==> src/rtl/stereo_axis_frame_gen.sv <==
// Synthetic stereo-pair AXI4-Stream frame source: left = x+y, right = x+y+shift,
// reserved lane zero; SOF on tuser, EOL on tlast, optional idle gap after each line.
module stereo_axis_frame_gen #(
  parameter int WIDTH             = 3840,
  parameter int HEIGHT            = 2160,
  parameter int SAMPLES_PER_CLOCK = 4,
  parameter int DATA_WIDTH        = 8,
  parameter int AXIS_TDATA_WIDTH  = 96,
  parameter int H_BLANK           = 0
) (
  input  logic                        aclk,
  input  logic                        aresetn,
  input  logic                        start,
  input  logic [7:0]                  disp_shift,
  output logic                        busy,
  output logic                        frame_done,
  output logic                        m_axis_tvalid,
  output logic [AXIS_TDATA_WIDTH-1:0] m_axis_tdata,
  output logic                        m_axis_tuser,
  output logic                        m_axis_tlast,
  input  logic                        m_axis_tready
);

  localparam int BEATS   = WIDTH / SAMPLES_PER_CLOCK;
  localparam int BEAT_W  = (BEATS > 1) ? $clog2(BEATS) : 1;
  localparam int Y_W     = (HEIGHT > 1) ? $clog2(HEIGHT) : 1;
  localparam int BLANK_W = (H_BLANK > 1) ? $clog2(H_BLANK) : 1;
  localparam int LANE_W  = SAMPLES_PER_CLOCK * DATA_WIDTH;

  localparam logic [BEAT_W-1:0]  LAST_BEAT  = BEAT_W'(BEATS - 1);
  localparam logic [Y_W-1:0]     LAST_Y     = Y_W'(HEIGHT - 1);
  localparam logic [BLANK_W-1:0] LAST_BLANK = BLANK_W'(H_BLANK - 1);

  typedef enum logic [1:0] {ST_IDLE, ST_ACTIVE, ST_HBLANK} state_e;

  state_e                      state_q, state_d;
  logic [BEAT_W-1:0]           beat_q, beat_d;
  logic [Y_W-1:0]              y_q, y_d;
  logic [7:0]                  shift_q, shift_d;
  logic [BLANK_W-1:0]          blank_q, blank_d;
  logic                        busy_q, busy_d;
  logic                        frame_done_q, frame_done_d;
  logic                        tvalid_q, tvalid_d;
  logic [AXIS_TDATA_WIDTH-1:0] tdata_q, tdata_d;
  logic                        tuser_q, tuser_d;
  logic                        tlast_q, tlast_d;

  always_comb begin
    // NOTE: every signal gets a default first so no path leaves it unassigned (no latch).
    state_d      = state_q;
    beat_d       = beat_q;
    y_d          = y_q;
    shift_d      = shift_q;
    blank_d      = blank_q;
    frame_done_d = 1'b0;

    case (state_q)
      ST_IDLE: begin
        if (start) begin
          state_d = ST_ACTIVE;
          shift_d = disp_shift;
          beat_d  = '0;
          y_d     = '0;
        end
      end
      ST_ACTIVE: begin
        if (tvalid_q && m_axis_tready) begin
          if (beat_q == LAST_BEAT) begin
            beat_d = '0;
            if (y_q == LAST_Y) begin
              frame_done_d = 1'b1;
              y_d          = '0;
              if (start) shift_d = disp_shift;
              else       state_d = ST_IDLE;
            end else begin
              y_d = y_q + 1'b1;
              if (H_BLANK > 0) begin
                state_d = ST_HBLANK;
                blank_d = '0;
              end
            end
          end else begin
            beat_d = beat_q + 1'b1;
          end
        end
      end
      ST_HBLANK: begin
        if (blank_q == LAST_BLANK) state_d = ST_ACTIVE;
        else                       blank_d = blank_q + 1'b1;
      end
      default: state_d = ST_IDLE;
    endcase

    // Outputs describe the beat the counters will point at next cycle, so they stay
    // frozen while the sink stalls and update in the same edge as the handshake.
    busy_d   = (state_d != ST_IDLE);
    tvalid_d = (state_d == ST_ACTIVE);
    tuser_d  = tvalid_d && (beat_d == '0) && (y_d == '0);
    tlast_d  = tvalid_d && (beat_d == LAST_BEAT);
    tdata_d  = '0;
    if (tvalid_d) begin
      for (int k = 0; k < SAMPLES_PER_CLOCK; k++) begin
        tdata_d[k*DATA_WIDTH +: DATA_WIDTH] =
          DATA_WIDTH'(32'(beat_d) * SAMPLES_PER_CLOCK + k + 32'(y_d));
        tdata_d[LANE_W + k*DATA_WIDTH +: DATA_WIDTH] =
          DATA_WIDTH'(32'(beat_d) * SAMPLES_PER_CLOCK + k + 32'(y_d) + 32'(shift_d));
      end
    end
  end

  // NOTE: sequential state uses non-blocking assignments so all flops update together.
  always_ff @(posedge aclk or negedge aresetn) begin
    if (!aresetn) begin
      state_q      <= ST_IDLE;
      beat_q       <= '0;
      y_q          <= '0;
      shift_q      <= '0;
      blank_q      <= '0;
      busy_q       <= 1'b0;
      frame_done_q <= 1'b0;
      tvalid_q     <= 1'b0;
      tdata_q      <= '0;
      tuser_q      <= 1'b0;
      tlast_q      <= 1'b0;
    end else begin
      state_q      <= state_d;
      beat_q       <= beat_d;
      y_q          <= y_d;
      shift_q      <= shift_d;
      blank_q      <= blank_d;
      busy_q       <= busy_d;
      frame_done_q <= frame_done_d;
      tvalid_q     <= tvalid_d;
      tdata_q      <= tdata_d;
      tuser_q      <= tuser_d;
      tlast_q      <= tlast_d;
    end
  end

  assign busy          = busy_q;
  assign frame_done    = frame_done_q;
  assign m_axis_tvalid = tvalid_q;
  assign m_axis_tdata  = tdata_q;
  assign m_axis_tuser  = tuser_q;
  assign m_axis_tlast  = tlast_q;

endmodule

==> config.mk <==
export PLATFORM = asap7
export DESIGN_NAME = stereo_axis_frame_gen
export DESIGN_NICKNAME = d
export VERILOG_FILES = /design/src/rtl/stereo_axis_frame_gen.sv
export SDC_FILE = /design/constraint.sdc
export NUM_CORES = 1
export LEC_CHECK = 0
export ABC_CLOCK_PERIOD_IN_PS = 570
export BUFFER_PORTS_ARGS = -buffer_cell BUFx4_ASAP7_75t_R
export CAP_MARGIN = 20
export CORE_MARGIN = 1
export CORE_UTILIZATION = 50
export CORNER = BC
export CTS_BUF_LIST = BUFx8_ASAP7_75t_R
export DETAILED_ROUTE_END_ITERATION = 16
export PLACE_DENSITY = 0.81
export SLEW_MARGIN = 20
export SYNTH_ARGS = -nofsm -noshare
export SYNTH_HDL_FRONTEND = slang
export SYNTH_SLANG_ARGS = --single-unit
==> constraint.sdc <==
# times in ps, capacitances in fF
create_clock -name aclk -period 570 [get_ports aclk]
set_input_delay 28.5 -clock aclk [delete_from_list [all_inputs] [get_ports aclk]]
set_output_delay 28.5 -clock aclk [all_outputs]
set_load 2 [all_outputs]
==> flow_metrics.py, run 1 <==
metrics = {
    "outcome": {
        "status": "finished, violations left",
        "violations": "hold timing, slew limit",
    },
    "sta": {
        "finalClockSkew_ps": 3.78,
        "setup_viol": 0,
        "relSlewSlack": -0.328,
        "slew_viol_final": 70,
        "fin_crit_sh": 0.886,
        "hold_ws_ps": -10.5,
        "fmaxAchievable_mhz": 1980,
        "tns_ps": 0,
        "min_period_ps": 505,
        "hold_viol": 4,
        "rsz0062_at_grt": "false",
        "worstMarginPinSlew_ps": 425,
    },
    "global_route": {
        "grt_pass1_wl_um": 2450,
        "grt.total_usage": 0.0820,
        "grt_pass1_vias": 5044,
        "overflow": 0,
        "grt_max_degree": 98,
    },
    "worst_setup_path": {
        "path_delay_family": "adder cells",
        "cp_slowest_stage_delay_ps": 77,
        "reg2reg_depth": 14,
        "critPathMaxFanout": 14,
        "r2r_start": "beat_q[3]$_DFF_PN0_",
        "rrSetupSlack_ps": 65,
        "required_ps": 598,
        "critPathSlowestCell": "FAx1",
        "regToRegEndpoint": "m_axis_tdata[54]$_DFF_PN0_",
        "crit_type": "flop to flop",
        "crit_chain": "OR4x1 -> OR5x2 -> OR4x1 -> OA31x2 -> INVx1 -> FAx1 -> FAx1 -> FAx1 -> INVx1 -> FAx1 -> FAx1 -> XNOR2x2 -> XNOR2x2 -> NOR2x1",
        "cp.arrival_ps": 533,
        "crit_top_cell": "FAx1",
        "startpoint_type": "flop",
        "cp-end-kind": "flop",
        "cp.buffers_inverters": 2,
    },
    "placed_design": {
        "place_congestion": 0.578,
        "port_buffers": 80,
        "post-dp-hpwl_um": 1190,
        "post_dp_cell_area_sq_um": 99.7,
    },
    "clock_network": {
        "cts_buffers": 9,
        "cts_resized": 0,
        "post_cts.repair.setup_buffers": 0,
        "postCtsHoldBufs": 0,
        "cts_sinks": 97,
        "cts_tree": "built",
        "cts-root-buf": "BUFx8",
        "worst_setup_hold_path_clk_slew_ps": 17,
        "clockBufferDepth": 2,
        "h-tree-depth": 3,
        "clk_latency_ps": 43,
    },
    "worst_hold_path": {
        "min_path_type": "input pin to asynchronous set/reset pin",
    },
    "route": {
        "via_per_inst": 6.11,
        "wl_um": 1510,
        "drt_iter0_drc": 192,
        "dr_wl_m3_um": 759,
        "wirelength_m2_um": 522,
        "ant_nets": 0,
        "wl_per_cell_um": 1.73,
        "drt_first_pass_iters": 4,
        "dr_wl_m4_um": 171,
        "vias": 5344,
        "drc": 0,
    },
    "flow_run": {
        "max_cap_violations": 0,
    },
    "floorplan": {
        "core_sq_um": 171,
        "start_util": 0.514,
        "die_h_um": 15.2,
        "io_pins": 113,
        "num_rows": 48,
        "die-area_sq_um": 232,
        "die_w_um": 15.2,
    },
    "cells_and_area": {
        "drive_gt1_frac": 0.336,
        "insertedDiodeCount": 0,
        "final_cell_mix": "113 x INVx1, 97 x DFFASRHQNx1, 97 x TIEHIx1, 80 x BUFx4, 42 x AND2x2",
        "final_common_cell": "INVx1",
        "fin_area_sq_um": 102,
        "area_delta_synth_final_pct": 16.7,
        "fin_nets": 806,
    },
    "yosys": {
        "syn_area_sq_um": 87.7,
        "synth.distinct_cells": 50,
        "postSynthAreaPerCell_sq_um": 0.143,
        "ys_ff_latch": 97,
        "synth_seq_area_share": 0.419,
        "ys.flop_type": "DFFASRHQNx1",
        "synthCells": 615,
        "async_reset_ff_frac": 1.00,
        "synth_warnings": 1,
    },
    "power": {
        "vdd_drop_max_uv": 4740,
        "p_leak_nw": 55.1,
        "power_density_nw_per_um2": 14300,
    },
}
-- power breakdown --
| group | internal [mW] | total, mW | switching, mW |
|---|---|---|---|
| combinational | 0.500 | 0.882 | 0.382 |
| clock | 0.0799 | 0.179 | 0.0987 |
| sequential | 0.364 | 0.399 | 0.0349 |
-- how the worst max path moves through the flow --
stage	start	to	slack (ps)	cells past startpoint
2_1_floorplan	beat_q[3]$_DFF_PN0_	m_axis_tdata[39]$_DFF_PN0_	95	19
3_3_place_gp	beat_q[3]$_DFF_PN0_	m_axis_tdata[39]$_DFF_PN0_	80	19
3_5_place_dp	beat_q[3]$_DFF_PN0_	m_axis_tdata[54]$_DFF_PN0_	73	14
4_1_cts	beat_q[3]$_DFF_PN0_	m_axis_tdata[54]$_DFF_PN0_	66	14
5_1_grt	beat_q[3]$_DFF_PN0_	m_axis_tdata[54]$_DFF_PN0_	51	14
6_report	beat_q[3]$_DFF_PN0_	m_axis_tdata[54]$_DFF_PN0_	65	14
-- kinds of logic after synthesis --
logic type,after synthesis,synth area share
DFF,97,0.419
adders and majority gates,34,0.0675
xor gates and xnor gates,52,0.0971
other,2,0.000997
and+or+nand+nor,176,0.191
buffers and inverters,177,0.112
AOI/OAI and AO/OA,77,0.112
-- cell type report --
cell class	instances	area, sq um
tie	129	5.64
inverter	116	5.13
fill	903	68.4
tap	96	2.80
clock inverter	7	1.05
timing repair buffer	82	8.34
sequential	97	36.8
multi-input combinational	339	41.0
clock buffer	9	1.57
-- flip-flops by register name, indices dropped and copies added (netlist names) --
signal and cells:
beat_q 10, y_q 12, frame_done 1, shift_q 8, m_axis_tvalid 1, busy 1, blank_q 1, state_q 1
m_axis_tdata 60, m_axis_tlast 1, m_axis_tuser 1
-- synth_stat cells, types with 2 or more instances --
library cell    n  area share
AND2x4          6       0.010
OR5x1           6      0.0080
AND3x1         10       0.010
NAND2x1        17       0.017
INVx1         113       0.056
OA31x2          8       0.020
OR2x2          17       0.017
AOI21x1         8       0.011
BUFx2          54       0.045
OA21x2         16       0.019
AND2x2         42       0.042
OR3x2           2      0.0023
AO32x1          2      0.0027
BUFx6f          2      0.0033
XNOR2x2        30       0.055
FAx1           20       0.047
BUFx3           4      0.0040
AND4x1          5      0.0058
AO21x1         18       0.018
XOR2x2         10       0.018
NOR2x1         41       0.041
DFFASRHQNx1    97        0.42
MAJx2          14       0.021
OR4x1           9       0.010
AO31x2          3      0.0080
OR3x1          11       0.011
NOR3x1          5      0.0091
OA211x2         4      0.0053
AO22x1          3      0.0045
INVx2           2      0.0013
OA22x2          2      0.0033
OAI21x1         6      0.0080
XNOR2x1        11       0.022
-- through the flow --
step                      utilization  worst slack, ps  power, mW  std cells
after floorplan                     -             95.0       1.12        742
after global placement          0.584             79.8       1.28        859
after detailed placement        0.584             72.6       1.29        859
after CTS                       0.599             65.7       1.47        875
after global routing            0.599             51.3       1.51        875
final                           0.599             65.0       1.46        875
-- routing by layer --
metal	global-route usage	part of all wire	vias to the layer above
M4	0.0240	0.11	73
M6	0	0	0
M2	0.182	0.35	2930
M7	0	0	-
M5	0.0291	0.039	0
M1	-	-	2012
M3	0.167	0.50	329
No activity file was read; power rests on OpenSTA's default activity.
==> run 2: changes to the inputs <==
- PLACE_DENSITY: 0.81 -> 0.69
- SLEW_MARGIN: 20 -> default
==> run 2 against run 1 <==
The run now ends clean. First-iteration DRC count fell by 53%. Worst setup slack got worse by 1.2 ps. Register-to-register slack barely moved. Cell count did not move. Design area fell by 0.56%. Via count rose by 1.8%. Sequential share of layout area rose by 0.20 points. Critical path depth rose by 5. Count of clock-buffer cells in the layout did not move. Sequential cell count did not move. Highest routed layer unchanged. Combinational power barely moved.
==> flow_metrics.py, run 2 (synthesized netlist as in run 1, its figures left out) <==
metrics = {
    "outcome": {
        "status": "completed",
    },
    "clock_network": {
        "clockBufferDepth": 2,
        "worst_setup_hold_path_clk_slew_ps": 15,
        "cts_resized": 0,
        "postCtsHoldBufs": 0,
        "post_cts.repair.setup_buffers": 0,
        "clk_latency_ps": 42,
        "cts_tree": "built",
        "h-tree-depth": 3,
        "cts_buffers": 9,
        "cts-root-buf": "BUFx8",
        "cts_sinks": 97,
    },
    "worst_setup_path": {
        "cp-end-kind": "flop",
        "required_ps": 598,
        "critPathLaunch": "beat_q[3]$_DFF_PN0_",
        "reg2reg_depth": 19,
        "startpoint_type": "flop",
        "r2r_start": "beat_q[3]$_DFF_PN0_",
        "critPathMaxFanout": 14,
        "crit_type": "flop to flop",
        "cp.arrival_ps": 534,
    },
    "global_route": {
        "grt_max_degree": 98,
        "grt_pass1_wl_um": 2510,
        "grt_pass1_vias": 5111,
        "grt.total_usage": 0.0849,
        "overflow": 0,
    },
    "sta": {
        "setup_viol": 0,
        "fmaxAchievable_mhz": 1980,
        "relSlewSlack": 0.253,
        "min_period_ps": 506,
        "finalClockSkew_ps": 3.05,
        "worstMarginPinSlew_ps": 239,
        "layout_setup_ws_ps": 63.8,
        "hold_viol": 0,
        "slew_viol_final": 0,
        "fin_crit_sh": 0.888,
        "tns_ps": 0,
        "rsz0062_at_grt": "false",
    },
    "floorplan": {
        "die-area_sq_um": 232,
        "die_h_um": 15.2,
        "num_rows": 48,
        "io_pins": 113,
        "core_sq_um": 171,
        "die_w_um": 15.2,
        "start_util": 0.514,
    },
    "placed_design": {
        "place_congestion": 0.545,
        "place_ws_ps": 66.2,
        "port_buffers": 80,
        "post-dp-hpwl_um": 1250,
        "post_dp_cell_area_sq_um": 99.7,
    },
    "power": {
        "vdd_drop_max_uv": 4170,
        "power_mw": 1.45,
        "p_leak_nw": 54.9,
        "power_density_nw_per_um2": 14200,
    },
    "route": {
        "via_per_inst": 6.22,
        "drt_iter0_drc": 90,
        "wl_per_cell_um": 1.79,
        "ant_nets": 0,
        "drt_first_pass_iters": 3,
        "drc": 0,
        "vias": 5439,
        "wl_um": 1570,
    },
    "cells_and_area": {
        "fin_nets": 806,
        "final_common_cell": "INVx1",
        "area_delta_synth_final_pct": 16.0,
        "final_cell_mix": "116 x INVx1, 97 x DFFASRHQNx1, 97 x TIEHIx1, 80 x BUFx4, 42 x AND2x2",
        "fillers": 921,
        "largest_reg_flops": 60,
        "fin_area_sq_um": 102,
        "insertedDiodeCount": 0,
        "drive_gt1_frac": 0.332,
    },
    "flow_run": {
        "max_cap_violations": 0,
    },
    "worst_hold_path": {
        "min_path_type": "input pin to asynchronous set/reset pin",
    },
}
## run 2: cell count changes in the layout (fill, tap and decap cells not counted), sizes merged
cell	delta
CKINVDC	-2
INV	+2
## run 2: critical path: stages (launching register included)
cell and delay, ps:
DFFASRHQNx1 53, OR4x1 30, OR5x2 60, NOR2x1 24, AO21x1 19, NAND2x1 16
BUFx3 27, NAND2x1 11, OA21x2 22, NAND2x1 17, INVx2 15, MAJx2 19
MAJx2 18, FAx1 17, FAx1 28, FAx1 25, FAx1 23, XOR2x2 30
XNOR2x1 15, AND2x2 16
## run 2: routing by layer
| layer | GRT usage | up-vias | wire (um) |
|---|---|---|---|
| M2 | 0.184 | 3024 | 547 |
| M6 | 0 | 0 | 0 |
| M1 | - | 2010 | - |
| M7 | 0 | - | 0 |
| M3 | 0.182 | 327 | 827 |
| M5 | 0.0293 | 0 | 67 |
| M4 | 0.0180 | 78 | 127 |
## run 2: cell type report
class,instances,area (sq um),share of cell area
Multi-Input combinational cell,339,41.0,0.403
Sequential cell,97,36.8,0.361
Timing Repair Buffer,82,8.34,0.0819
Tie cell,129,5.64,0.0554
Inverter,116,5.13,0.0504
Tap cell,96,2.80,0.0275
Clock buffer,9,1.57,0.0155
Clock inverter,7,0.481,0.00473
## run 2: power breakdown
part | total (mW) | internal (mW) | switching (mW) | leakage, nW
clock | 0.167 | 0.0773 | 0.0899 | 1.68
sequential | 0.399 | 0.364 | 0.0349 | 11.4
combinational | 0.883 | 0.500 | 0.383 | 41.9
total | 1.45 | 0.941 | 0.507 | 54.9
## run 2: path summary, 6_finish.rpt
path | slack (ps) | end
max | 64 | m_axis_tdata[39]$_DFF_PN0_
min | 3 | busy$_DFF_PN0_
max reg2reg | 64 | m_axis_tdata[39]$_DFF_PN0_
min reg2reg | 41 | blank_q$_DFFE_PN0P_
max in group asynchronous | 493 | m_axis_tdata[7]$_DFF_PN0_
min in group aclk | 11 | shift_q[0]$_DFF_PN0_
## run 2: metrics by stage
stage,util,cells,hold WS (ps)
detailed placement,0.584,859,40.9
global placement,0.584,859,40.3
CTS,0.596,875,8.39
floorplan,-,742,11.6
global route,0.596,875,6.08
finish,0.596,875,2.92
==> run 3: changes to the inputs <==
- ABC_AREA: default -> 1
- CTS_CLUSTER_SIZE: default -> 14
==> run 3 against run 2 <==
Wire length rose by 16%. Worst hold slack improved by 5.1 ps. Sequential cell count did not move. Synthesized area rose by 11%. Register-to-register slack got worse by 21 ps. Fmax fell by 4.0%. Total power fell by 5.5%. Count of clock-buffer cells in the layout did not move. Synthesized cell count rose by 22%. Non-clock buffer count rose by 1. Core utilization fell by 0.81 points. Critical path type unchanged. Critical endpoint is now m_axis_tdata[63]$_DFF_PN0_. Largest cell class unchanged. Largest power group unchanged. Highest routed layer unchanged.
==> flow_metrics.py, run 3 <==
metrics = {
    "cells_and_area": {
        "fillers": 1080,
        "largest_reg_flops": 60,
        "fin_area_sq_um": 112,
        "insertedDiodeCount": 0,
        "final_cell_mix": "155 x INVx1, 97 x DFFASRHQNx1, 97 x TIEHIx1, 80 x BUFx4, 75 x NOR2x1",
        "area_delta_synth_final_pct": 15.7,
        "drive_gt1_frac": 0.235,
        "fin_nets": 942,
        "utilization": 0.588,
        "final_common_cell": "INVx1",
    },
    "route": {
        "dr_wl_m4_um": 169,
        "drt_iter0_drc": 156,
        "via_per_inst": 6.20,
        "vias": 6307,
        "drt_first_pass_iters": 3,
        "drc": 0,
        "ant_nets": 0,
        "dr_wl_m3_um": 888,
        "wirelength_m2_um": 701,
        "wl_um": 1820,
        "wl_per_cell_um": 1.79,
    },
    "worst_setup_path": {
        "crit_top_cell": "FAx1",
        "cp_slowest_stage_delay_ps": 71,
        "crit_type": "flop to flop",
        "regToRegEndpoint": "m_axis_tdata[63]$_DFF_PN0_",
        "reg2reg_depth": 20,
        "required_ps": 599,
        "critPathSlowestCell": "FAx1",
        "r2r_start": "m_axis_tvalid$_DFF_PN0_",
        "startpoint_type": "flop",
        "crit_chain": "NOR2x2 -> NAND3x1 -> NOR2x1 -> NAND2x1 -> NOR2x1 -> AO21x1 -> NAND2x1 -> AND2x2 -> INVx2 -> FAx1 -> INVx1 -> FAx1 -> INVx1 -> FAx1 -> FAx1 -> INVx1 -> OAI21x1 -> AOI21x1 -> AND2x4 -> NOR2x2",
        "critPathMaxFanout": 7,
        "rrSetupSlack_ps": 43,
        "cp.arrival_ps": 556,
        "cp-end-kind": "flop",
    },
    "placed_design": {
        "post-dp-hpwl_um": 1460,
        "place_congestion": 0.557,
        "post_dp_cell_area_sq_um": 110,
        "port_buffers": 80,
    },
    "power": {
        "vdd_drop_max_uv": 3140,
        "power_mw": 1.37,
        "power_frac_comb": 0.604,
        "sw_frac_of_total": 0.428,
        "p_seq_frac": 0.260,
        "clock_power_share": 0.136,
        "netSwitchingPower_uw": 586,
        "p_leak_nw": 61.9,
        "intPower_uw": 784,
        "power_density_nw_per_um2": 12200,
    },
    "yosys": {
        "syn_area_sq_um": 97.1,
        "synth_seq_area_share": 0.379,
        "synth_top_area_cell": "DFFASRHQNx1",
        "async_reset_ff_frac": 1.00,
        "postSynthAreaPerCell_sq_um": 0.130,
        "ys_ff_latch": 97,
        "yosys-top-cells-count": "155 x INVx1, 97 x DFFASRHQNx1, 75 x NOR2x1, 55 x BUFx2, 45 x AOI21x1",
        "synth.distinct_cells": 41,
        "yosysTopAreaCellShare": 0.379,
        "yosysMostFrequentCell": "INVx1",
        "synthCells": 748,
        "ys.flop_type": "DFFASRHQNx1",
        "synth_area_leaders": "DFFASRHQNx1 38%, INVx1 7.0%, NOR2x1 6.8%",
        "synth_warnings": 1,
    },
    "sta": {
        "worstMarginPinSlew_ps": 254,
        "rsz0062_at_grt": "false",
        "hold_viol": 0,
        "fin_crit_sh": 0.925,
        "tns_ps": 0,
        "relSlewSlack": 0.206,
        "finalClockSkew_ps": 3.96,
        "setup_viol": 0,
        "slew_viol_final": 0,
        "min_period_ps": 527,
        "fmaxAchievable_mhz": 1900,
        "hold_ws_ps": 8.06,
    },
    "clock_network": {
        "clockBufferDepth": 2,
        "cts_sinks": 97,
        "postCtsHoldBufs": 0,
        "h-tree-depth": 3,
        "post_cts.repair.setup_buffers": 0,
        "cts_tree": "built",
        "clk_latency_ps": 44,
        "cts_buffers": 9,
        "worst_setup_hold_path_clk_slew_ps": 15,
        "cts-root-buf": "BUFx8",
        "cts_resized": 0,
    },
    "global_route": {
        "grt_pass1_vias": 5697,
        "grt_pass1_wl_um": 2850,
        "grt.total_usage": 0.0890,
        "overflow": 0,
        "grt_max_degree": 98,
    },
    "worst_hold_path": {
        "worstHoldStart": "disp_shift[0]",
        "min_path_type": "input pin to flop",
        "hold-path-cell-count": 2,
        "hold_end": "shift_q[0]$_DFF_PN0_",
    },
    "floorplan": {
        "io_pins": 113,
        "start_util": 0.508,
        "num_rows": 51,
        "core_sq_um": 191,
        "die_w_um": 15.9,
        "die-area_sq_um": 254,
        "die_h_um": 15.9,
    },
    "flow_run": {
        "max_cap_violations": 0,
    },
    "outcome": {
        "status": "completed",
    },
}
-- run 3: worst max path at each step --
stage | from | end | slack [ps] | cells after the start
after global routing | m_axis_tvalid$_DFF_PN0_ | m_axis_tdata[63]$_DFF_PN0_ | 20 | 20
final | m_axis_tvalid$_DFF_PN0_ | m_axis_tdata[63]$_DFF_PN0_ | 43 | 20
after detailed placement | m_axis_tvalid$_DFF_PN0_ | m_axis_tdata[63]$_DFF_PN0_ | 48 | 20
after global placement | m_axis_tvalid$_DFF_PN0_ | m_axis_tdata[55]$_DFF_PN0_ | 59 | 21
after CTS | m_axis_tvalid$_DFF_PN0_ | m_axis_tdata[63]$_DFF_PN0_ | 45 | 20
after floorplan | m_axis_tvalid$_DFF_PN0_ | m_axis_tdata[55]$_DFF_PN0_ | 63 | 21
-- run 3: final cells by class --
| class | instances | area (sq um) | share of cell area |
|---|---|---|---|
| multi-input combinational | 424 | 48.2 | 0.429 |
| sequential | 97 | 36.8 | 0.327 |
| timing repair buffer | 83 | 8.43 | 0.0750 |
| inverter | 166 | 7.55 | 0.0672 |
| tie | 129 | 5.64 | 0.0502 |
| tap | 102 | 2.97 | 0.0265 |
| clock buffer | 9 | 1.57 | 0.0140 |
| clock inverter | 7 | 1.17 | 0.0104 |
-- run 3: logic make-up after synthesis --
| kind of cell | after synthesis | share of synthesized area |
|---|---|---|
| and+or+nand+nor | 241 | 0.253 |
| buffers and inverters | 225 | 0.124 |
| AOI/OAI and AO/OA | 134 | 0.155 |
| DFF | 97 | 0.379 |
| xor gates and xnor gates | 28 | 0.0462 |
| adders and majority gates | 21 | 0.0434 |
| other | 2 | 0.000901 |
-- run 3: power by group through the flow --
stage	Sequential [mW]	Clock (mW)	Combinational (mW)
after CTS	0.357	0.189	0.831
after global routing	0.359	0.195	0.865
after floorplan	0.358	0	0.674
final	0.356	0.186	0.827
after global placement	0.363	0	0.827
after detailed placement	0.363	0	0.830
-- run 3: worst max-delay path: cells and delay by family, from the launching register on --
family	cells	cell delay [ps]
compound gates	3	46
fa+ha+maj	4	146
buf+inv	4	63
flops	1	62
simple gates	9	192
-- run 3: stage by stage --
stage / cells / setup slack (ps)
2_1_floorplan: 875 / 63.4
3_3_place_gp: 1001 / 58.7
3_5_place_dp: 1001 / 48.0
4_1_cts: 1017 / 44.7
5_1_grt: 1017 / 20.5
6_report: 1017 / 42.8
-- run 3: per-layer routing --
layer | global-route usage | up-vias | part of all wire
M6 | 0 | 0 | 0
M5 | 0.0260 | 0 | 0.034
M1 | - | 2404 | -
M3 | 0.175 | 352 | 0.49
M4 | 0.0202 | 66 | 0.093
M2 | 0.215 | 3485 | 0.39
M7 | 0 | - | 0
